===== config.mk =====
export PLATFORM = asap7
export DESIGN_NAME = pipe_issue_arbiter
export DESIGN_NICKNAME = d
export VERILOG_FILES = /design/src/rtl/pipe_issue_arbiter.sv
export SDC_FILE = /design/constraint.sdc
export NUM_CORES = 1
export LEC_CHECK = 0
export ABC_AREA = 0
export BUFFER_PORTS_ARGS = -buffer_cell BUFx4_ASAP7_75t_R
export CAP_MARGIN = 20
export CORE_ASPECT_RATIO = 1.2
export CORE_MARGIN = 2
export CORE_UTILIZATION = 47
export CORNER = WC
export CTS_CLUSTER_DIAMETER = 8
export DETAILED_ROUTE_END_ITERATION = 8
export PLACE_DENSITY = 0.81
export RECOVER_POWER = 100
export SLEW_MARGIN = 20
export SYNTH_ARGS = -nofsm -noshare
export SYNTH_HDL_FRONTEND = slang
export SYNTH_SLANG_ARGS = --single-unit

===== constraint.sdc =====
# times in ps, capacitances in fF
create_clock -name clk -period 900 [get_ports clk]
set_input_delay 90 -clock clk [delete_from_list [all_inputs] [get_ports clk]]
set_output_delay 90 -clock clk [all_outputs]
set_load 0.5 [all_outputs]

===== src/rtl/pipe_issue_arbiter.sv =====
// rtl/pipe_issue_arbiter.sv - round-robin issue arbiter with result tagging and halt/drain for a 4-stage pipe
module pipe_issue_arbiter #(
   parameter int         NUM_REQ   = 2,
   parameter int         ID_W      = 2,
   parameter logic [7:0] NOP_INSTR = 8'hC0
) (
   input  logic                 clk,
   input  logic                 rst,
   input  logic [NUM_REQ-1:0]   req_valid,
   input  logic [8*NUM_REQ-1:0] req_instr,
   output logic [NUM_REQ-1:0]   req_ready,
   input  logic                 halt_req,
   output logic [7:0]           pipe_instr,
   input  logic [7:0]           pipe_res,
   output logic                 rsp_valid,
   output logic [ID_W-1:0]      rsp_id,
   output logic [7:0]           rsp_data,
   output logic                 rsp_err,
   output logic [2:0]           inflight,
   output logic                 halted
);

   typedef enum logic [1:0] {
      ST_RUN    = 2'd0,
      ST_DRAIN  = 2'd1,
      ST_HALTED = 2'd2
   } state_t;

   state_t            r_state;
   state_t            w_state_nxt;
   logic [ID_W-1:0]   r_ptr;
   logic [3:0]        r_tag_v;
   logic [3:0]        r_tag_err;
   logic [ID_W-1:0]   r_tag_id [0:3];

   logic              w_arb_en;
   logic              w_fire;
   logic [ID_W-1:0]   w_grant_idx;
   logic [7:0]        w_grant_instr;
   logic              w_grant_err;

   // Requester index visited at step k of the search, starting just after the pointer
   function automatic int rr_idx(input logic [ID_W-1:0] ptr, input int k);
      int s;
      s = int'(ptr) + k;
      if (s >= NUM_REQ) begin
         s = s - NUM_REQ;
      end
      return s;
   endfunction

   assign w_arb_en = (r_state == ST_RUN);

   // Round-robin search: first valid requester after the last granted one wins
   always_comb begin
      w_fire        = 1'b0;
      w_grant_idx   = '0;
      w_grant_instr = NOP_INSTR;
      req_ready     = '0;
      if (w_arb_en) begin
         for (int k = 1; k <= NUM_REQ; k++) begin
            for (int i = 0; i < NUM_REQ; i++) begin
               if (!w_fire && (i == rr_idx(r_ptr, k)) && req_valid[i]) begin
                  w_fire        = 1'b1;
                  w_grant_idx   = ID_W'(i);
                  w_grant_instr = req_instr[8*i +: 8];
                  req_ready[i]  = 1'b1;
               end
            end
         end
      end
   end

   assign w_grant_err = w_fire && (w_grant_instr[7:6] == 2'b11);
   assign pipe_instr  = w_grant_instr;

   // Pointer remembers the last granted requester so it drops to lowest priority
   always_ff @(posedge clk or posedge rst) begin
      if (rst) begin
         r_ptr <= ID_W'(NUM_REQ - 1);
      end else if (w_fire) begin
         r_ptr <= w_grant_idx;
      end
   end

   // Tag shift register tracks each issued slot alongside the processor stages
   always_ff @(posedge clk or posedge rst) begin
      if (rst) begin
         r_tag_v   <= '0;
         r_tag_err <= '0;
         for (int k = 0; k < 4; k++) begin
            r_tag_id[k] <= '0;
         end
      end else begin
         r_tag_v   <= {r_tag_v[2:0], w_fire};
         r_tag_err <= {r_tag_err[2:0], w_grant_err};
         r_tag_id[0] <= w_fire ? w_grant_idx : '0;
         for (int k = 1; k < 4; k++) begin
            r_tag_id[k] <= r_tag_id[k-1];
         end
      end
   end

   assign rsp_valid = r_tag_v[3];
   assign rsp_id    = r_tag_id[3];
   assign rsp_err   = r_tag_err[3];
   assign rsp_data  = pipe_res;
   assign inflight  = {2'b00, r_tag_v[0]} + {2'b00, r_tag_v[1]}
                    + {2'b00, r_tag_v[2]} + {2'b00, r_tag_v[3]};
   assign halted    = (r_state == ST_HALTED);

   // FSM state register
   always_ff @(posedge clk or posedge rst) begin
      if (rst) begin
         r_state <= ST_RUN;
      end else begin
         r_state <= w_state_nxt;
      end
   end

   // FSM next state: stop issuing on halt, wait for the pipe to empty, resume on release
   always_comb begin
      w_state_nxt = r_state;
      case (r_state)
         ST_RUN: begin
            if (halt_req) begin
               w_state_nxt = ST_DRAIN;
            end
         end
         ST_DRAIN: begin
            if (inflight == 3'd0) begin
               w_state_nxt = ST_HALTED;
            end
         end
         ST_HALTED: begin
            if (!halt_req) begin
               w_state_nxt = ST_RUN;
            end
         end
         default: begin
            w_state_nxt = ST_RUN;
         end
      endcase
   end

endmodule


; ---- Word-level counts from Yosys, hierarchy flattened
; Index checks and enable logic that the tools add are counted.
[word_totals]
ff_bits = 20
in_bits = 29
output_inout_bits = 26
wordCells = 71
[classes]
addsub = 7
order_cmp = 2
eq_ne = 8
mux = 30
reduce_logical = 16
[ops]
columns = op, count
row1 = 2-to-1 mux 32 bit, 4
row2 = "equality test 2 x 32 -> 1 bit, first input constant", 2
row3 = logical NOT 32 bit, 2
row4 = 2-to-1 mux 8 bit, 5
row5 = 2-to-1 mux 2 bit, 8
row6 = 2-to-1 mux 1 bit, 12
row7 = logical AND 1 bit, 8
row8 = "subtractor 3 x 2 -> 4 bit, second input constant", 2
row9 = "greater-or-equal comparator 3 x 2 -> 1 bit, second input constant", 2
row10 = "!= test 2 bit, second input constant", 3
row11 = case mux 2 bit (3 select lines), 1
row12 = "equality test 2 bit, second input constant", 2
row13 = adder 2 x 1 -> 3 bit, 1
row14 = "adder 2 x 1 -> 3 bit, second input constant", 1
row15 = "adder 2 x 2 -> 3 bit, second input constant", 1
row16 = adder 3 x 1 -> 3 bit, 1
row17 = logical NOT 1 bit, 3
row18 = logical NOT 3 bit, 1
row19 = AND reduction 3 bit, 1
row20 = adder 1 x 1 -> 2 bit, 1
row21 = "equality test 2 x 1 -> 1 bit, second input constant", 1
row22 = logical NOT 2 bit, 1

; ---- Longest topological paths before layout
; Gate-level depths: netlist of the first run.
[logic_depth]
depth_word = 25
ltp_mapped = 6
ltp_nobuf = 5

; ---- Least setup slack after synthesis of the first run
; OpenSTA, ideal clock, no wires.
[synth_timing]
path_kind = register -> output
from = register r_tag_v[0]
to = output port inflight[1]
t_arrival_ps = 336.4
t_required_ps = 810.0
path_slack_ps = 473.6
stages_incl_launch_ff = 6
n_path_buf = 0
cell_sequence = DFFASRHQNx1 -> INVx1 -> FAx1 -> OR3x1 -> INVx1 -> NOR2x1
[synth_via]
elab_chain_len = 3
[synth_rtl]
columns = element, line_no
row1 = start: declaration, 32  ; logic [3:0] r_tag_v;
row2 = start signal: assignment, 95  ; r_tag_v <= {r_tag_v[2:0], w_fire};
row3 = adder 1 x 1 -> 2 bit, 108  ; assign inflight = {2'b00, r_tag_v[0]} + {2'b00, r_tag_v[1]}
row4 = adder 2 x 1 -> 3 bit, 109  ; + {2'b00, r_tag_v[2]} + {2'b00, r_tag_v[3]};
row5 = adder 3 x 1 -> 3 bit, 109
row6 = end: declaration, 19  ; output logic [2:0] inflight,
; No other way between the ends.

; ---- Worst setup path after layout of the first run
; Ends and elaborated chain as after synthesis.

==> results.cfg, run 1 <==
[outcome]
status = completed

[cts]
clock_sinks = 15
clock_tree.buffer_depth = 2
cts_resized = 0
post-cts-setup-buffer-count = 0
htree_num_levels = 1
cts_buffers = 3
cts-root-buf = BUFx2
path_clk_slew_ps = 39
hold_buffers = 0
cts_tree = done
insertion_delay_ps = 62

[global_routing]
overflow = 0
grt_pass1_wl_microns = 387
first_global_vias = 847
grt_start_max_net_pins = 16
track_usage_pct = 3.887

[layout]
instances_no_fill = 162
antenna_cells = 0
fin_util_pct = 70.48
final_nets = 155
most-common-layout-cells = BUFx4 (37), INVx1 (22), DFFASRHQNx1 (15), TIEHIx1 (15), AO22x1 (6)
fillers = 126
layout-drive-gt1-share_pct = 41.94
final_common_cell = BUFx4
area_growth_syn_to_layout_pct = 38.81

[synthesis]
synth.ff_latch_count = 15
synth-simple-area-share_pct = 8.597
seq_area_frac_synth_pct = 49.30
synthCells = 84
synth_comb_area_leader = buffers and inverters
synth_xor_area_share_pct = 1.391
synth_warnings = 1
syn_area_sq_um = 11.53
synth_compound_area_share_pct = 18.46
synthAdderAreaFrac_pct = 1.770
synth_area_per_cell_sq_um = 0.1373
ys_types = 23

[sta]
setup_viol = 0
fin_crit_sh_pct = 65.10
worst_pin_slew_ps = 190.2
hold_viol = 0
relSlewSlack_pct = 40.55
fin_worst_hold_slack_ps = 63.80
rsz0062_at_grt = false
min_period_ps = 585.9
max_freq_mhz = 1707
clock_skew_ps = 5.044
slew_violations = 0
setup_tns_ps = 0

[setup_path]
worst_setup_path_end_kind = output pin
cp_common_cell = INVx1
worst_setup_path_start_kind = register
crit_arrival_ps = 496
cp_slowest_cell = FAx1
crit_fanout = 5
path_class = register to output pin
slowest_delay_ps = 158
crit_chain = INVx1 > FAx1 > OR3x1 > INVx1 > NOR2x1 > BUFx4
cp_data_required_time_ps = 810

[power_and_ir_drop]
swShare_pct = 31.82
clkPwrFrac_pct = 10.7
seqPwrFrac_pct = 34.6
power.leakage_uw = 0.1661
vdd_drop_max_uv = 2758
pwr-share-comb_pct = 54.7
p_per_area_mw_per_mm2 = 4672
p_sw_uw = 23.80
p_int_uw = 50.83

[place]
gp_congestion = 0.5483
dp_hpwl_microns = 221
io_buffers = 37
dp.cells = 158

[floorplanning]
initial_utilization_pct = 50.77
ios = 55
rows = 19
core_area_sq_um = 22.72
die_h_microns = 9.425
dieWidth_microns = 8.521
die_area_sq_um = 80.31

[detailed_routing]
vias_per_cell = 5.099
drt_iter0_drc = 31
drc = 0
routedWlPerCell_microns = 1.562
via_count = 826
drt_wl_total_microns = 253
ant_nets = 0
dr.pass1.iters = 2

[worst_hold_path]
worst_hold_path_type = register to register

[flow_run]
maxCapViolations = 0
[layer usage]
layer | wire [microns] | global-route usage (%)
M3 | 136 | 8.521
M4 | 19 | 1.326
M2 | 60 | 5.135
M7 | 0 | 0
M5 | 36 | 3.783
M6 | 0 | 0.2421
[power by group through the flow]
stage | registers, uW | clock network [uW] | logic, uW
floorplan | 25.7 | 0 | 28.3
global placement | 26.2 | 0 | 40.5
detailed placement | 26.2 | 0 | 41.2
CTS | 25.9 | 8.10 | 41.6
global route | 26.3 | 8.47 | 43.3
finish | 25.9 | 8.03 | 40.9
[Yosys cell counts (all sizes together)]
cell	instances	area (sq um)
AND2	2	0.2333
AND4	2	0.2041
AND5	1	0.1166
AO21	3	0.2624
AO22	6	0.7873
AOI22	1	0.1458
BUF	15	1.312
DFFASRHQN	15	5.686
FA	1	0.2041
INV	22	0.9623
NAND2	1	0.08748
NOR2	1	0.08748
OA21	2	0.2041
OA211	4	0.4666
OA22	1	0.1458
OAI21	1	0.1166
OR2	1	0.08748
OR3	2	0.1750
TIEHI	1	0.04374
TIELO	1	0.04374
XOR2	1	0.1604
[sequential cells by signal, indices dropped and copies added (netlist names)]
| register | cells |
|---|---|
| rsp_id | 1 |
| r_state | 2 |
| r_tag_v | 4 |
| r_ptr | 1 |
| r_tag_err | 4 |
| r_tag_id | 3 |
[metrics by stage]
step | total power (uW) | instance area [sq um] | setup WS (ps)
finish | 74.80 | 16.01 | 314.1
global route | 78.05 | 16.01 | 300.0
CTS | 75.59 | 16.01 | 315.2
detailed placement | 67.39 | 15.72 | 399.7
global placement | 66.63 | 15.72 | 416.9
floorplan | 53.96 | 12.15 | 473.6
[critical path: cells and delay by family, from the launching register on]
family | cells | cell delay, ps
flops | 1 | 92
fa+ha+maj | 1 | 158
buf+inv | 3 | 94
simple gates | 2 | 88
[kinds of logic after synthesis]
| logic type | count (synthesis) |
|---|---|
| AOI/OAI and AO/OA | 18 |
| and+or+nand+nor | 10 |
| xor gates and xnor gates | 1 |
| buffers and inverters | 37 |
| other | 2 |
| adders and majority gates | 1 |
| DFF | 15 |
[worst paths after layout]
kind                                         from                     end  slack, ps  depth (start not counted)
max                          r_tag_v[0]$_DFF_PP0_             inflight[1]        314                          6
min                        r_tag_err[2]$_DFF_PP0_  r_tag_err[3]$_DFF_PP0_         64                          1
max reg2reg                  r_tag_v[0]$_DFF_PP0_  r_state[0]$_DFFE_PP0P_        487                          5
min reg2reg                r_tag_err[2]$_DFF_PP0_  r_tag_err[3]$_DFF_PP0_         64                          1
max in group asynchronous                     rst    r_ptr[0]$_DFFE_PP1P_        729                          2
min in group asynchronous                     rst    r_tag_v[1]$_DFF_PP0_         79                          2
[final cells by class]
type	count	area, sq um	share of cell area (%)
well taps	38	1.108	6.922
flip-flops and latches	15	5.686	35.52
clock buffers	4	0.2916	1.821
multi-input cells	30	3.485	21.77
inverters	22	0.9623	6.011
repair buffers	37	3.776	23.59
tie cells	16	0.6998	4.372
Power figures use the tool's default switching activity.
==> run 2: changes to the inputs <==
Settings changed: ABC_AREA 0 to 1, CORE_UTILIZATION 47 to 45, PLACE_DENSITY 0.81 to 0.76.
Clock period 900 ps to 605 ps, I/O delays scaled along.
==> results.cfg, run 2 <==
[synthesis]
synth_comb_area_leader = simple AND/OR/NAND/NOR gates
synth_top_area_cell = DFFASRHQNx1
syn_area_sq_um = 12.86
synthAdderAreaFrac_pct = 1.587
synth.ff_latch_count = 15
synth_area_leaders = DFFASRHQNx1 (44%), INVx1 (7.1%), BUFx2 (6.2%), NOR2x1 (6.1%), AND2x2 (4.8%)
synth_top_area_share_pct = 44.22
synth_compound_area_share_pct = 13.38
synth_ff_type = DFFASRHQNx1
synthCells = 101
synth_most_common_cell = INVx1
synthTopCellsByCount = INVx1 (21), DFFASRHQNx1 (15), BUFx2 (11)
synth-simple-area-share_pct = 20.75
ys_async_sr_fraction_pct = 100.0
seq_area_frac_synth_pct = 44.22
ys_types = 24
synth_warnings = 1
synth_xor_area_share_pct = 1.247
synth_area_per_cell_sq_um = 0.1273

[global_routing]
grt_start_max_net_pins = 16
track_usage_pct = 3.668
grt_pass1_wl_microns = 411
first_global_vias = 913
overflow = 0

[sta]
setup_tns_ps = 0
rsz0062_at_grt = false
fin_worst_hold_slack_ps = 37.58
min_period_ps = 480.3
worst_pin_slew_ps = 188.5
slew_violations = 0
setup_viol = 0
max_freq_mhz = 2082
fin_crit_sh_pct = 79.39
relSlewSlack_pct = 41.11
hold_viol = 0
clock_skew_ps = 4.751

[layout]
area_growth_syn_to_layout_pct = 36.05
final_common_cell = BUFx4
instances_no_fill = 184
final_nets = 173
most-common-layout-cells = BUFx4 (37), INVx1 (23), DFFASRHQNx1 (15), TIEHIx1 (15), NOR2x1 (9)
antenna_cells = 0
reg_top3 = r_tag_err x4, r_tag_v x4, r_tag_id x3
layout-drive-gt1-share_pct = 41.55
fillers = 155

[detailed_routing]
drc = 0
vias_per_cell = 4.853
drt_iter0_drc = 10
via_count = 893
routedWlPerCell_microns = 1.353
drt_wl_total_microns = 249
ant_nets = 0
dr.pass1.iters = 2

[cts]
path_clk_slew_ps = 38
cts_tree = done
post-cts-setup-buffer-count = 0
hold_buffers = 0
clock_sinks = 15
insertion_delay_ps = 62
clock_tree.buffer_depth = 2
htree_num_levels = 1
cts-root-buf = BUFx2
cts_resized = 0
cts_buffers = 3

[floorplanning]
dieWidth_microns = 8.879
die_area_sq_um = 87.50
die_h_microns = 9.855
core_area_sq_um = 27.25
ios = 55
rows = 21
initial_utilization_pct = 47.19

[setup_path]
worst_setup_path_end_kind = output pin
crit_fanout = 7
path_class = register to output pin
crit_arrival_ps = 420
worst_setup_path_start_kind = register
cp_data_required_time_ps = 545

[worst_hold_path]
worst_hold_path_type = input pin to register

[place]
io_buffers = 37
dp.cells = 180
gp_congestion = 0.5026
dp_hpwl_microns = 223.1

[outcome]
status = completed

[power_and_ir_drop]
vdd_drop_max_uv = 3935
power.leakage_uw = 0.1807
p_per_area_mw_per_mm2 = 7034

[flow_run]
maxCapViolations = 0
[run 2: cell types whose count changed after synthesis, sizes merged, moves of 2 or more]
cell | before | now
NOR2 | 1 | 9
AND3 | 0 | 7
AND2 | 2 | 7
AO22 | 6 | 1
OA211 | 4 | 0
OAI21 | 1 | 5
AO21 | 3 | 6
NAND2 | 1 | 4
AND4 | 2 | 0
INV | 22 | 24
OR3 | 2 | 0
[run 2: final timing paths]
| kind | start | endpoint | slack (ps) | cells after the start |
|---|---|---|---|---|
| min reg2reg | r_tag_id[4]$_DFF_PP0_ | r_tag_id[2]$_DFF_PP0_ | 64 | 1 |
| max | r_ptr[0]$_DFFE_PP1P_ | pipe_instr[2] | 125 | 5 |
| max in group asynchronous | rst | r_ptr[0]$_DFFE_PP1P_ | 465 | 2 |
| min | halt_req | r_state[1]$_DFFE_PP0P_ | 38 | 2 |
| max reg2reg | r_tag_v[0]$_DFF_PP0_ | r_state[0]$_DFFE_PP0P_ | 251 | 5 |
| min in group asynchronous | rst | rsp_id[0]$_DFF_PP0_ | 50 | 2 |
[run 2: cells by family (layout without fill, tap and decap cells)]
| logic type | after synthesis | after routing |
|---|---|---|
| XOR/XNOR | 1 | 1 |
| AO/OA/AOI/OAI | 15 | 15 |
| adder cells (fa/ha/maj) | 1 | 1 |
| other | 2 | 16 |
| buffers and inverters | 38 | 65 |
| AND/OR/NAND/NOR | 29 | 29 |
| flip-flops | 15 | 15 |
[run 2: stage by stage]
| step | area (sq um) | util [%] | total power (uW) | setup slack (ps) |
|---|---|---|---|---|
| 3_5_place_dp | 17.26 | 63.35 | 113.8 | 204.9 |
| 5_1_grt | 17.50 | 64.21 | 129.5 | 105.7 |
| 6_report | 17.50 | 64.21 | 123.1 | 124.7 |
| 3_3_place_gp | 17.26 | 63.35 | 112.6 | 213.5 |
| 2_1_floorplan | 13.47 | - | 92.87 | 252.2 |
| 4_1_cts | 17.55 | 64.42 | 125.5 | 128.2 |
[run 2: worst max-delay path: stages (launching register included)]
cell and delay [ps]:
DFFASRHQNx1 138, OAI21x1 53, INVx1 52, AND3x1 36
AO21x2 38, BUFx4 39
[run 2: cell type report]
class | instances | area, sq um | area share, %
Clock buffer | 4 | 0.2916 | 1.667
Inverter | 24 | 1.064 | 6.083
Tie cell | 16 | 0.6998 | 4.000
Timing Repair Buffer | 37 | 3.776 | 21.58
Sequential cell | 15 | 5.686 | 32.50
Tap cell | 42 | 1.225 | 7.000
Multi-Input combinational cell | 46 | 4.753 | 27.17
[run 2: report_power, final]
part	switching [uW]	internal [uW]	leakage [uW]
Sequential	5.49	35.4	0.0328
Clock	6.60	5.21	0.00377
Combinational	30.3	39.9	0.144
Total	42.4	80.5	0.181
[run 2: routing by layer]
metal / global-route usage, % / vias up / wire length [microns]
M7: 0 / - / 0
M5: 3.048 / 6 / 35
M3: 6.720 / 54 / 111
M2: 5.885 / 434 / 71
M6: 0.2853 / 0 / 1
M1: - / 353 / -
M4: 2.442 / 46 / 30
==> run 3: changes to the inputs <==
Settings changed: CORE_UTILIZATION 45 to 41, PLACE_DENSITY 0.76 to 0.73.
Clock period 605 ps to 410 ps, I/O delays scaled along.
==> results.cfg, run 3 (synthesized netlist as in run 2, its figures left out) <==
[worst_hold_path]
worst_hold_path_type = input pin to register

[detailed_routing]
dr_wl_m4_microns = 30
routedWlPerCell_microns = 1.403
wl_m2_microns = 73
vias_per_cell = 4.949
ant_nets = 0
drt_wl_total_microns = 275
drc = 0
via_count = 970
drt_iter0_drc = 7
routed-wl-m3_microns = 142
dr.pass1.iters = 2

[outcome]
failed_checks = negative setup slack
status = complete, but fails checks

[setup_path]
worst_setup_path_start_kind = register
worst_setup_path_end_kind = output pin
path_class = register to output pin
cp_data_required_time_ps = 369
crit_arrival_ps = 392
crit_fanout = 3

[cts]
htree_num_levels = 1
clock_tree.buffer_depth = 2
cts-root-buf = BUFx2
hold_buffers = 0
cts_buffers = 3
insertion_delay_ps = 62
path_clk_slew_ps = 40
clock_sinks = 15
cts_tree = done

[global_routing]
overflow = 0
grt_pass1_wl_microns = 424
first_global_vias = 983
track_usage_pct = 3.557
grt_start_max_net_pins = 16

[place]
gp_congestion = 0.4929
io_buffers = 37
post_dp_cell_area_sq_um = 17.32
dp_hpwl_microns = 225.7

[sta]
clock_skew_ps = 4.542
setup_tns_ps = -38.65
fin_worst_hold_slack_ps = 15.73
relSlewSlack_pct = 40.26
slew_violations = 0
worst_pin_slew_ps = 191.2
rsz0062_at_grt = true
setup_viol = 3
hold_viol = 0
setup_ws_ps = -22.74
fin_crit_sh_pct = 105.5
max_freq_mhz = 2311
min_period_ps = 432.7

[layout]
most-common-layout-cells = BUFx4 (26), INVx1 (17), DFFASRHQNx1 (15), TIEHIx1 (15), BUFx2 (11)
final_common_cell = BUFx4
layout-drive-gt1-share_pct = 50.66
area_growth_syn_to_layout_pct = 50.67
reg_top3 = r_tag_err x4, r_tag_v x4, r_tag_id x3
antenna_cells = 0
fillers = 166
final_area_sq_um = 19.38
final_nets = 183

[floorplanning]
core_area_sq_um = 29.83
initial_utilization_pct = 43.11
die_area_sq_um = 92.34
die_h_microns = 10.13
dieWidth_microns = 9.112
ios = 55
rows = 22

[power_and_ir_drop]
p_per_area_mw_per_mm2 = 11160
power_uw = 216.2
vdd_drop_max_uv = 8458
power.leakage_uw = 0.2203

[flow_run]
maxCapViolations = 0
==> run 3: final timing paths <==
kind | startpoint | endpoint | slack [ps] | cells after the start
hold reg to reg | r_tag_err[0]$_DFF_PP0_ | r_tag_err[1]$_DFF_PP0_ | 67 | 1
hold / removal | halt_req | r_state[1]$_DFFE_PP0P_ | 16 | 2
setup reg to reg | r_tag_v[3]$_DFF_PP0_ | r_state[0]$_DFFE_PP0P_ | 41 | 6
min in group asynchronous | rst | r_tag_err[3]$_DFF_PP0_ | 30 | 2
setup / recovery | r_tag_v[3]$_DFF_PP0_ | inflight[1] | -23 | 5
max in group asynchronous | rst | r_ptr[0]$_DFFE_PP1P_ | 289 | 2
==> run 3: through the flow <==
| stage | cells | utilization, % | setup WS [ps] |
|---|---|---|---|
| floorplan | 115 | - | 67.59 |
| global placement | 182 | 58.06 | 38.48 |
| detailed placement | 182 | 58.06 | 34.34 |
| CTS | 193 | 62.56 | -30.16 |
| global route | 196 | 64.96 | -41.79 |
| finish | 196 | 64.96 | -22.74 |
==> run 3: critical path: stages, from the launching register on <==
cell and delay, ps:
DFFASRHQNx1 99, INVx2 24, FAx1 88, NOR2x1 42, XOR2x2 51, BUFx6f 25
==> run 3: final cells by class <==
class | instances | area (sq um) | area share, %
clock buffer | 4 | 0.4228 | 2.182
inverter | 24 | 1.181 | 6.095
multi-input combinational | 46 | 5.118 | 26.41
sequential | 15 | 5.686 | 29.35
tap | 44 | 1.283 | 6.622
tie | 16 | 0.6998 | 3.612
timing repair buffer | 47 | 4.986 | 25.73
==> run 3: routing by layer <==
metal | vias to the layer above | global-route usage (%)
M1 | 372 | -
M2 | 493 | 5.253
M3 | 60 | 8.020
M4 | 43 | 2.060
M5 | 2 | 1.797
M6 | 0 | 0.1411
M7 | - | 0
==> run 3: what timing repair did <==
| item | in CTS | in global routing |
|---|---|---|
| endpoints found under the setup margin | 12 | 11 |
| setup buffers | 7 | 3 |
| pin swaps | 9 | 17 |
| gates resized for setup | 10 | 16 |
==> run 3: report_power, final <==
part           total (uW)  internal (uW)  switching (uW)
combinational         132           77.1            54.6
sequential           60.3           52.3            7.96
clock                24.1           13.8            10.2
